<file path="config.mk">
export PLATFORM = ihp-sg13g2
export DESIGN_NAME = shift_add_multiplier
export DESIGN_NICKNAME = d
export VERILOG_FILES = /design/src/rtl/mult_pkg.sv /design/src/rtl/ripple_adder.sv /design/src/rtl/shift_add_multiplier.sv
export SDC_FILE = /design/constraint.sdc
export NUM_CORES = 1
export LEC_CHECK = 0
export BUFFER_PORTS_ARGS = -buffer_cell sg13g2_buf_2
export CAP_MARGIN = 10
export CORE_MARGIN = 17
export CORE_UTILIZATION = 58
export CTS_BUF_LIST = sg13g2_buf_4
export DETAILED_ROUTE_END_ITERATION = 12
export PLACE_DENSITY_LB_ADDON = 0.25
export SLEW_MARGIN = 20
export SYNTH_ARGS = -nofsm -noshare
export SYNTH_HDL_FRONTEND = slang
export SYNTH_SLANG_ARGS = --single-unit
</file>
<file path="constraint.sdc">
create_clock -name clk -period 1.2 [get_ports clk]
set_input_delay 0.06 -clock clk [delete_from_list [all_inputs] [get_ports clk]]
set_output_delay 0.06 -clock clk [all_outputs]
set_load 0.02 [all_outputs]
</file>
<file path="src/rtl/mult_pkg.sv">
// rtl/mult_pkg.sv - shared types, constants and helpers for the shift-add multiplier
//
// Purpose: state encoding, default operand width and a constant-evaluable
//          clog2 used to size the iteration counter.
// Ports:   none (package).
package mult_pkg;

  localparam int DEFAULT_WIDTH = 4;

  typedef enum logic [1:0] {
    IDLE = 2'd0,
    CALC = 2'd1,
    DONE = 2'd2
  } state_t;

  // Ceiling log2, never below 1 so it can size a vector directly.
  function automatic int clog2(input int value);
    int r;
    int v;
    r = 0;
    v = value - 1;
    while (v > 0) begin
      r = r + 1;
      v = v >> 1;
    end
    if (r < 1) r = 1;
    return r;
  endfunction

endpackage

</file>
<file path="src/rtl/ripple_adder.sv">
// rtl/ripple_adder.sv - WIDTH-bit ripple-carry adder
//
// Purpose: combinational unsigned adder built from a chain of full adders.
// Ports:
//   a, b  WIDTH-bit addends
//   cin   carry in
//   sum   WIDTH-bit sum
//   cout  carry out of the most significant bit
module ripple_adder #(
  parameter int WIDTH = 4
) (
  input  logic [WIDTH-1:0] a,
  input  logic [WIDTH-1:0] b,
  input  logic             cin,
  output logic [WIDTH-1:0] sum,
  output logic             cout
);

  logic [WIDTH:0] carry;

  assign carry[0] = cin;

  for (genvar i = 0; i < WIDTH; i++) begin : g_fa
    assign sum[i]     = a[i] ^ b[i] ^ carry[i];
    assign carry[i+1] = (a[i] & b[i]) | (carry[i] & (a[i] ^ b[i]));
  end

  assign cout = carry[WIDTH];

endmodule

</file>
<file path="src/rtl/shift_add_multiplier.sv">
// rtl/shift_add_multiplier.sv - sequential unsigned shift-and-add multiplier
//
// Purpose: WIDTH x WIDTH unsigned multiply, one partial-product step per
//          clock, with a start/done handshake and a held product register.
// Ports:
//   clk      rising-edge clock
//   rst      synchronous active-high reset
//   start    request, sampled only while idle
//   a, b     multiplicand / multiplier, captured on the accepting edge
//   busy     high while an operation is in flight (CALC or DONE)
//   done     one-cycle pulse, product valid
//   product  2*WIDTH-bit result, held until the next operation completes
module shift_add_multiplier
  import mult_pkg::*;
#(
  parameter int WIDTH = DEFAULT_WIDTH
) (
  input  logic               clk,
  input  logic               rst,
  input  logic               start,
  input  logic [WIDTH-1:0]   a,
  input  logic [WIDTH-1:0]   b,
  output logic               busy,
  output logic               done,
  output logic [2*WIDTH-1:0] product
);

  localparam int CW = clog2(WIDTH + 1);
  localparam logic [CW-1:0] LAST_ITER = CW'(WIDTH - 1);

  state_t state;
  state_t state_next;

  logic [WIDTH-1:0]   mcand;
  logic [WIDTH-1:0]   hi;
  logic [WIDTH-1:0]   lo;
  logic [CW-1:0]      cnt;
  logic [WIDTH-1:0]   addend;
  logic [WIDTH-1:0]   sum;
  logic               cout;
  logic [2*WIDTH-1:0] acc_shifted;
  logic               last_iter;

  // The low multiplier bit selects whether this step adds the multiplicand.
  assign addend = lo[0] ? mcand : '0;

  ripple_adder #(
    .WIDTH(WIDTH)
  ) u_adder (
    .a    (hi),
    .b    (addend),
    .cin  (1'b0),
    .sum  (sum),
    .cout (cout)
  );

  // {cout, sum, lo} shifted right by one: the carry becomes the new top bit,
  // so it is never lost, and sum[0] moves into the low half.
  assign acc_shifted = {cout, sum, lo[WIDTH-1:1]};
  assign last_iter   = (cnt == LAST_ITER);

  always_ff @(posedge clk) begin
    if (rst) begin
      state <= IDLE;
    end else begin
      state <= state_next;
    end
  end

  always_comb begin
    state_next = state;
    case (state)
      IDLE:    if (start) state_next = CALC;
      CALC:    if (last_iter) state_next = DONE;
      DONE:    state_next = IDLE;
      default: state_next = IDLE;
    endcase
  end

  always_ff @(posedge clk) begin
    if (rst) begin
      mcand   <= '0;
      hi      <= '0;
      lo      <= '0;
      cnt     <= '0;
      product <= '0;
    end else begin
      case (state)
        IDLE: begin
          if (start) begin
            mcand <= a;
            hi    <= '0;
            lo    <= b;
            cnt   <= '0;
          end
        end
        CALC: begin
          {hi, lo} <= acc_shifted;
          cnt      <= cnt + CW'(1);
          if (last_iter) begin
            product <= acc_shifted;
          end
        end
        default: begin
        end
      endcase
    end
  end

  assign busy = (state != IDLE);
  assign done = (state == DONE);

endmodule
</file>
==> out/qor.txt, run 1 <==
Largest area contributor in the netlist -> dfrbpq_1
Die Span Y -> 99.5 um
Die ar. -> 0.00990 sq mm
Clock skew -> 0.00584 ns
Gr ovfl total -> 0
First-pass GRT wire length -> 7.50 mm
Core footprint -> 0.00392 sq mm
Setup crit start kind -> flip-flop
Pwr Density -> 547 mW/mm^2
Final Hold Viols -> 0
Post-DP Area -> 0.00283 sq mm
Slew @ Worst Pin -> 0.316 ns
Synth top cells by count -> 25 x dfrbpq_1, 22 x nand2_1, 14 x a21oi_1, 14 x o21ai_1, 13 x nor2_1
Leakage power -> 72.4 nW
Starting Density -> 0.635
Initial antenna violation count -> 0
Ant diodes -> 0
Chip width -> 99.5 um
Largest net degree at the start of global routing -> 9
Setup_tns -> 0 ns
Area of the multi-input gates -> 0.00114 sq mm
CP endpoint kind -> flip-flop
CTS Root Cell -> buf_4
Top-count cell post-synth -> dfrbpq_1
DRC -> 0
Synth Instances -> 159
Vias in the first global route -> 1258
Crit-path max FO -> 6
CTS tree -> done
Crit Reg-Reg Startpoint -> hi[1]
Hold WC Path Type -> input pin to flip-flop
Final period utilization -> 0.933
Worst Setup Path Type -> flip-flop to flip-flop
Final Instance Area -> 0.00295 sq mm
Max Freq -> 893 MHz
Max-fanout violation count -> 0
Synth unique cells -> 30
Finish-stage setup viols -> 0
Synth Register Bits -> 25
Slew margin rel. -> 0.874
Filler cells -> 184
Initial DRC count -> 121
Total track usage -> 0.0696
Reg2reg path depth -> 5
Fraction of layout cells with a size suffix above 1 -> 0.142
Total CTS buffers -> 5
Reg2reg end -> product[6]
Row cnt -> 16
Final Wtd Congestion -> 0.455
Hold EP -> mcand[0]
HPWL after detailed placement -> 3.62 mm
Worst-path clk slew -> 0.05 ns
Final WL -> 4.52 mm
Post-layout nets -> 228
Tap cells -> 0
Clock Latency Late Sink -> 0.19 ns
Clk buf depth -> 2
Via count -> 1274
Area grow syn2layout -> 18.5%
Worst EP arrival -> 1.18 ns
Syn Std Cell Area -> 0.00249 sq mm
Reg-to-reg slack, setup -> 0.08 ns
Worst Hold Launch -> a[0]
Post-synthesis sequential area ratio -> 0.492
Warnings from Yosys -> 1
Avg Cell Area, Syn -> 15.6 sq um
Status -> completed
# hold bufs at CTS -> 0
RSZ-0062 raised after global routing -> no
CP required -> 1.27 ns
Synth area leaders -> dfrbpq_1 49%, nand2_1 6.4%, a21oi_1 5.1%, o21ai_1 5.1%, nor2_1 3.8%
ANT nets after route -> 0
Final Non-Filler Cells -> 218
Avg WL per Cell -> 20.7 um
Clock sinks -> 25
Hold path depth -> 3
Synth top area share -> 0.492
Sequential cell area -> 0.00122 sq mm
Max-cap check violation count -> 0
Cells after DPL -> 207
DR pass1 iterations -> 4
Minimum clock period -> 1.12 ns
Post-synth top flop -> dfrbpq_1
I/O Pins -> 21
Fin. max-slew vios -> 0
VDD IR-drop max -> 3.72 mV
Port Buffers -> 20
CTS H-Tree Depth -> 2
Vias per Instance -> 5.84
cell type report:
class / count / share of cell area
flip-flops and latches: 25 / 0.416
multi-input cells: 120 / 0.387
repair buffers: 31 / 0.0893
tie cells: 25 / 0.0616
clock buffers: 5 / 0.0246
inverters: 9 / 0.0166
clock inverters: 3 / 0.00554
how the worst max path moves through the flow:
stage / end / slack (ns) / startpoint / depth (start not counted)
2_1_floorplan: product[6] / 0.25 / state[0] / 6
3_3_place_gp: product[6] / 0.20 / hi[1] / 5
3_5_place_dp: product[6] / 0.13 / state[0] / 5
4_1_cts: product[6] / 0.11 / state[0] / 5
5_1_grt: product[6] / 0.006 / hi[1] / 5
6_report: product[6] / 0.08 / hi[1] / 5
where the power goes:
| part | internal (W) | switching (W) |
|---|---|---|
| sequential | 0.00115 | 0.0000179 |
| clock | 0.000161 | 0.000176 |
| combinational | 0.0000424 | 0.0000631 |
layout by cell type (no fill, tap or decap), types with 2 or more instances in the layout:
| cell | count |
|---|---|
| dfrbpq_1 | 25 |
| tiehi | 25 |
| nand2_1 | 22 |
| buf_2 | 21 |
| o21ai_1 | 14 |
| a21oi_1 | 14 |
| nor2_1 | 13 |
| inv_1 | 12 |
| buf_1 | 10 |
| nand3_1 | 7 |
| nor3_1 | 6 |
| nor2b_1 | 5 |
| nand2b_1 | 5 |
| buf_4 | 5 |
| a221oi_1 | 4 |
| a22oi_1 | 4 |
| and2_1 | 4 |
| a21o_1 | 3 |
| xor2_1 | 3 |
| mux2_1 | 2 |
| or2_1 | 2 |
| nor4_1 | 2 |
| nand4_1 | 2 |
stage by stage:
| step | power, W | utilization | setup WS (ns) | hold WS [ns] |
|---|---|---|---|---|
| floorplan | 0.00126 | - | 0.253 | 0.166 |
| global placement | 0.00128 | 0.723 | 0.203 | 0.230 |
| detailed placement | 0.00129 | 0.723 | 0.131 | 0.237 |
| CTS | 0.00162 | 0.746 | 0.109 | 0.0295 |
| global route | 0.00167 | 0.752 | 0.00566 | 0.0222 |
| finish | 0.00161 | 0.752 | 0.0804 | 0.0311 |
kinds of logic after synthesis:
| family | Yosys count | synth area share |
|---|---|---|
| and+or+nand+nor | 76 | 0.268 |
| muxes | 2 | 0.0146 |
| buffers and inverters | 13 | 0.0467 |
| DFF | 25 | 0.492 |
| AOI/OAI and AO/OA | 39 | 0.158 |
| xor gates and xnor gates | 3 | 0.0175 |
| other | 1 | 0.00292 |
worst max-delay path, stage by stage (launching register included):
cell	delay [ns]
dfrbpq_1	0.23
or2_1	0.13
a221oi_1	0.22
nor4_1	0.12
nor4_1	0.20
nor3_1	0.09
routing by layer:
| metal | global-route usage | wire length, um | vias up |
|---|---|---|---|
| Metal1 | - | - | 662 |
| Metal2 | 0.189 | 2440 | 564 |
| Metal3 | 0.100 | 1850 | 46 |
| Metal4 | 0 | 213 | 2 |
| Metal5 | 0 | 16 | - |
registers in the layout, indices dropped and copies added, names as in the netlist:
| register | flops |
|---|---|
| product | 8 |
| state | 2 |
| hi | 4 |
| cnt | 3 |
| mcand | 4 |
| lo | 4 |
repair_timing:
item / CTS / global route
setup buffers: 0 / 3
gates resized for setup: 0 / 1
setup endpoints to repair: 0 / 1
Power figures use the tool's default switching activity.
==> inputs of run 2 (changes only) <==
--- a/config.mk
+++ b/config.mk
@@ -11,6 +11,7 @@
 export CORE_UTILIZATION = 58
 export CTS_BUF_LIST = sg13g2_buf_4
 export DETAILED_ROUTE_END_ITERATION = 12
+export HOLD_SLACK_MARGIN = 0.1
 export PLACE_DENSITY_LB_ADDON = 0.25
 export SLEW_MARGIN = 20
 export SYNTH_ARGS = -nofsm -noshare
==> run 2 against run 1 <==
Effect of this change:
- via count up 1.6%
- routed wire length up 1.5%
- die area unchanged
- core utilization up 2.5 points
- hold slack better by 0.14 ns
- final area up 3.3%
- clock skew about the same
- flip-flop and latch count unchanged
- combinational power up 11%
- sequential share of layout area down 1.3 points
==> out/qor.txt, run 2 (synthesis gave the netlist of run 1 again) <==
Overall power -> 0.00163 W
Area grow syn2layout -> 22.4%
Finish-stage setup viols -> 0
Final Wtd Congestion -> 0.455
HPWL after detailed placement -> 3.62 mm
Tap cells -> 0
Crit Reg-Reg Startpoint -> hi[1]
VDD IR-drop max -> 5.08 mV
Vias in the first global route -> 1274
Avg WL per Cell -> 20.5 um
Die ar. -> 0.00990 sq mm
RSZ-0062 raised after global routing -> no
Port Buffers -> 20
Row cnt -> 16
Die Span Y -> 99.5 um
DR pass1 iterations -> 4
Max Freq -> 902 MHz
ANT nets after route -> 0
Post-layout nets -> 234
Max-cap check violation count -> 0
Largest Register -> product
Hold WC Path Type -> input pin to flip-flop
Crit-path max FO -> 6
Slew margin rel. -> 0.872
Chip width -> 99.5 um
Ant diodes -> 0
Largest net degree at the start of global routing -> 9
Core footprint -> 0.00392 sq mm
Slew @ Worst Pin -> 0.321 ns
Clk buf depth -> 2
CTS Root Cell -> buf_4
Leakage power -> 69.3 nW
Worst Hold Launch -> b[3]
Final Hold Viols -> 0
I/O Pins -> 21
Total CTS buffers -> 5
Initial antenna violation count -> 0
Most frequent cells in the layout -> 25 x dfrbpq_1, 25 x tiehi, 22 x nand2_1, 21 x buf_2
Final WL -> 4.59 mm
CP endpoint kind -> flip-flop
Initial DRC count -> 137
Final period utilization -> 0.924
CP most frequent cell -> nor4_1
Worst-path clk slew -> 0.05 ns
Setup_tns -> 0 ns
Vias per Instance -> 5.78
Clock sinks -> 25
Fin. max-slew vios -> 0
Total track usage -> 0.0707
First-pass GRT wire length -> 7.60 mm
Via count -> 1294
CTS H-Tree Depth -> 2
Worst EP arrival -> 1.17 ns
Slowest CP cell -> dfrbpq_1
Pwr Density -> 534 mW/mm^2
Status -> completed
Filler cells -> 174
Setup crit start kind -> flip-flop
Largest register FFs -> 8
Minimum clock period -> 1.11 ns
Fraction of layout cells with a size suffix above 1 -> 0.138
DRC -> 0
Clock skew -> 0.00581 ns
Worst stage delay on the critical path -> 0.23 ns
Clock Latency Late Sink -> 0.19 ns
Starting Density -> 0.635
CTS tree -> done
Gr ovfl total -> 0
Crit. Startpoint -> hi[1]
Cell Chain, Critical Path -> or2_1 -> a221oi_1 -> nor4_1 -> nor4_1 -> nor3_1
Worst Setup Path Type -> flip-flop to flip-flop
CP required -> 1.27 ns
Max-fanout violation count -> 0
-- run 2: metrics by stage --
step	std cells	hold slack, ns	instance area, sq um	setup WS, ns	utilization
finish	224	0.170	3040	0.0915	0.777
global route	224	0.164	3040	0.00568	0.777
CTS	221	0.155	3020	0.109	0.771
detailed placement	207	0.237	2830	0.131	0.723
global placement	207	0.230	2830	0.203	0.723
floorplan	183	0.166	2660	0.253	-
-- run 2: power by group --
| group | switching (W) | total, W | internal, W |
|---|---|---|---|
| logic | 0.0000647 | 0.000118 | 0.0000528 |
| clock network | 0.000176 | 0.000338 | 0.000161 |
| registers | 0.0000179 | 0.00117 | 0.00115 |
| total | 0.000259 | 0.00163 | 0.00137 |
-- run 2: per-layer routing --
layer | global-route usage | routed length (um) | up-vias
Metal1 | - | - | 674
Metal2 | 0.194 | 2490 | 565
Metal3 | 0.100 | 1850 | 53
Metal4 | 0 | 233 | 2
Metal5 | 0 | 16 | -
-- run 2: critical path, delay by kind of cell, from the launching register on --
family	cells	cell delay, ns
AO/OA/AOI/OAI	1	0.22
flip-flops	1	0.23
AND/OR/NAND/NOR	4	0.54
-- run 2: worst paths after layout --
path	slack (ns)	endpoint	cells past startpoint
worst min register to register	0.29	product[7]	2
worst min-delay path	0.17	lo[3]	4
worst max register to register	0.09	product[6]	5
worst max-delay path	0.09	product[6]	5
-- run 2: layout make-up --
| class | count | area [sq um] | area share |
|---|---|---|---|
| clock buffers | 5 | 72.6 | 0.0238 |
| clock inverters | 3 | 16.3 | 0.00536 |
| inverters | 9 | 49.0 | 0.0161 |
| multi-input cells | 120 | 1140 | 0.374 |
| flip-flops and latches | 25 | 1220 | 0.402 |
| tie cells | 25 | 181 | 0.0596 |
| repair buffers | 37 | 361 | 0.119 |
-- run 2: timing repair --
action,in CTS,in global routing
hold buffers,6,0
endpoints found under the setup margin,0,1
setup buffers,0,3
resized for setup,0,1
endpoints found under the hold margin,6,0
==> inputs of run 3 (changes only) <==
--- a/config.mk
+++ b/config.mk
@@ -5,10 +5,11 @@
 export SDC_FILE = /design/constraint.sdc
 export NUM_CORES = 1
 export LEC_CHECK = 0
+export ABC_AREA = 1
 export BUFFER_PORTS_ARGS = -buffer_cell sg13g2_buf_2
 export CAP_MARGIN = 10
 export CORE_MARGIN = 17
-export CORE_UTILIZATION = 58
+export CORE_UTILIZATION = 57
 export CTS_BUF_LIST = sg13g2_buf_4
 export DETAILED_ROUTE_END_ITERATION = 12
 export HOLD_SLACK_MARGIN = 0.1
==> run 3 against run 2 <==
Effect of this change:
- register-to-register slack better by 0.02 ns
- total power is 0.84% higher
- routed wire length is 11% lower
- first-iteration DRC count is 10% lower
- clock skew hardly changed
- clock power is 3% higher
- non-clock buffer count is 1 lower
- count of clock-buffer cells in the layout stayed put
- sequential share of layout area is 3.4 points higher
- largest power group unchanged
- highest routed layer unchanged
==> out/qor.txt, run 3 <==
Leakage power -> 73.1 nW
Top-count cell post-synth -> dfrbpq_1
Largest net degree at the start of global routing -> 9
CTS H-Tree Depth -> 2
Final Hold Viols -> 0
RSZ-0062 raised after global routing -> no
Synth Instances -> 139
Area of the multi-input gates -> 855 sq um
Sequential cell area -> 0.00122 sq mm
Setup ws final -> 0.115 ns
Post-layout nets -> 213
Synth Register Bits -> 25
Total track usage -> 0.0684
DRC -> 0
Finish-stage setup viols -> 0
I/O Pins -> 21
Crit. Startpoint -> lo[0]
Worst-path clk slew -> 0.05 ns
DR WL Metal4 -> 252 um
Initial DRC count -> 123
CTS Root Cell -> buf_4
Clock skew -> 0.00589 ns
DR pass1 iterations -> 4
Status -> completed
Clock Latency Late Sink -> 0.20 ns
Synth unique cells -> 25
Slew margin rel. -> 0.919
Core footprint -> 0.00374 sq mm
Ant diodes -> 0
Crit-path max FO -> 7
Worst EP arrival -> 1.16 ns
Max-fanout violation count -> 0
Fin. max-slew vios -> 0
Syn Std Cell Area -> 0.00223 sq mm
Synth top area share -> 0.548
CTS tree -> done
Hold WC Path Type -> input pin to flip-flop
Initial antenna violation count -> 0
Avg Cell Area, Syn -> 16.1 sq um
Largest Register -> product
Final period utilization -> 0.904
CP endpoint -> hi[3]
Post-Place Setup Slack -> 0.112 ns
Pwr Density -> 583 mW/mm^2
Vias in the first global route -> 1070
Largest register FFs -> 8
Reg2reg end -> hi[3]
Clock sinks -> 25
Die ar. -> 0.00933 sq mm
CP endpoint kind -> flip-flop
Max Freq -> 921 MHz
Minimum clock period -> 1.09 ns
Area grow syn2layout -> 25.8%
Tap cells -> 0
Gr ovfl total -> 0
CP required -> 1.28 ns
Vias per Instance -> 5.48
ANT nets after route -> 0
Avg WL per Cell -> 20.2 um
First-pass GRT wire length -> 6.80 mm
HPWL after detailed placement -> 3.10 mm
Reg-to-reg slack, setup -> 0.11 ns
Row cnt -> 16
Starting Density -> 0.596
Slew @ Worst Pin -> 0.202 ns
Clk buf depth -> 2
Largest area contributor in the netlist -> dfrbpq_1
Via count -> 1112
Post-synth top flop -> dfrbpq_1
Port Buffers -> 20
Die Span Y -> 96.6 um
Setup crit start kind -> flip-flop
Final Wtd Congestion -> 0.468
Crit Reg-Reg Startpoint -> lo[0]
Total CTS buffers -> 5
Final WL -> 4.10 mm
Post-synthesis sequential area ratio -> 0.548
Synth top cells by count -> 25 x dfrbpq_1, 22 x a21oi_1, 16 x o21ai_1
Routed length on Metal2 -> 2.39 mm
Most frequent cells in the layout -> 25 x dfrbpq_1, 25 x tiehi, 22 x a21oi_1, 21 x buf_2, 16 x o21ai_1
Reg2reg path depth -> 9
Filler cells -> 177
Metal3 WL -> 1.43 mm
Synth area leaders -> dfrbpq_1 55%, a21oi_1 8.9%, o21ai_1 6.5%, nand2_1 4.9%, nor2_1 3.2%
Setup_tns -> 0 ns
VDD IR-drop max -> 7.80 mV
Worst Setup Path Type -> flip-flop to flip-flop
Worst Hold Launch -> b[0]
Chip width -> 96.6 um
Max-cap check violation count -> 0
Fraction of layout cells with a size suffix above 1 -> 0.187
Warnings from Yosys -> 1
run 3: kinds of logic (layout without fill, tap and decap cells):
family | after synthesis | after routing | synth area share
AO/OA/AOI/OAI | 43 | 43 | 0.183
XOR/XNOR | 2 | 2 | 0.0130
buffers and inverters | 19 | 59 | 0.0658
flip-flops | 25 | 25 | 0.548
other | 1 | 25 | 0.00325
AND/OR/NAND/NOR | 49 | 49 | 0.187
run 3: per-layer routing:
layer / vias to the layer above / GRT usage / share of wire
Metal3: 58 / 0.0863 / 0.35
Metal1: 580 / - / -
Metal2: 471 / 0.201 / 0.58
Metal4: 3 / 0.00268 / 0.062
Metal5: - / 0 / 0.0068
run 3: where the power goes:
part	total (W)	internal [W]	switching, W
clock network	0.000348	0.000162	0.000186
registers	0.00117	0.00116	0.0000155
logic	0.000117	0.0000505	0.0000669
run 3: what timing repair did:
item	4_1_cts	5_1_grt
hold buffers	8	0
resized for setup	0	0
setup buffers	0	1
hold endpoints to repair	13	0
setup endpoints to repair	0	3
run 3: area by class of cell:
type,count,area share
clock inverters,3,0.00581
multi-input cells,94,0.304
clock buffers,5,0.0258
inverters,15,0.0310
tie cells,25,0.0646
repair buffers,36,0.132
flip-flops and latches,25,0.436
run 3: worst min path at each step:
| stage | to | slack (ns) | cells past startpoint |
|---|---|---|---|
| finish | lo[0] | 0.16 | 4 |
| floorplan | lo[3] | 0.12 | 1 |
| detailed placement | mcand[3] | 0.23 | 3 |
| CTS | lo[0] | 0.15 | 4 |
| global placement | mcand[3] | 0.22 | 3 |
| global route | mcand[0] | 0.19 | 3 |
run 3: through the flow:
step | util | power, W | cell area, sq um | std cells | hold WS (ns)
3_5_place_dp | 0.689 | 0.00129 | 2580 | 186 | 0.227
5_1_grt | 0.750 | 0.00170 | 2810 | 203 | 0.194
2_1_floorplan | - | 0.00126 | 2410 | 163 | 0.116
4_1_cts | 0.748 | 0.00164 | 2800 | 202 | 0.154
6_report | 0.750 | 0.00164 | 2810 | 203 | 0.162
3_3_place_gp | 0.689 | 0.00128 | 2580 | 186 | 0.223
run 3: worst max-delay path, cell delays in order (launching register included):
cell and delay [ns]:
dfrbpq_1 0.26, buf_1 0.13, nand3_1 0.12, o21ai_1 0.08
nand2_2 0.10, nand2_2 0.04, nand2_2 0.07, nand2_2 0.06
nand2_2 0.05, a21oi_2 0.06
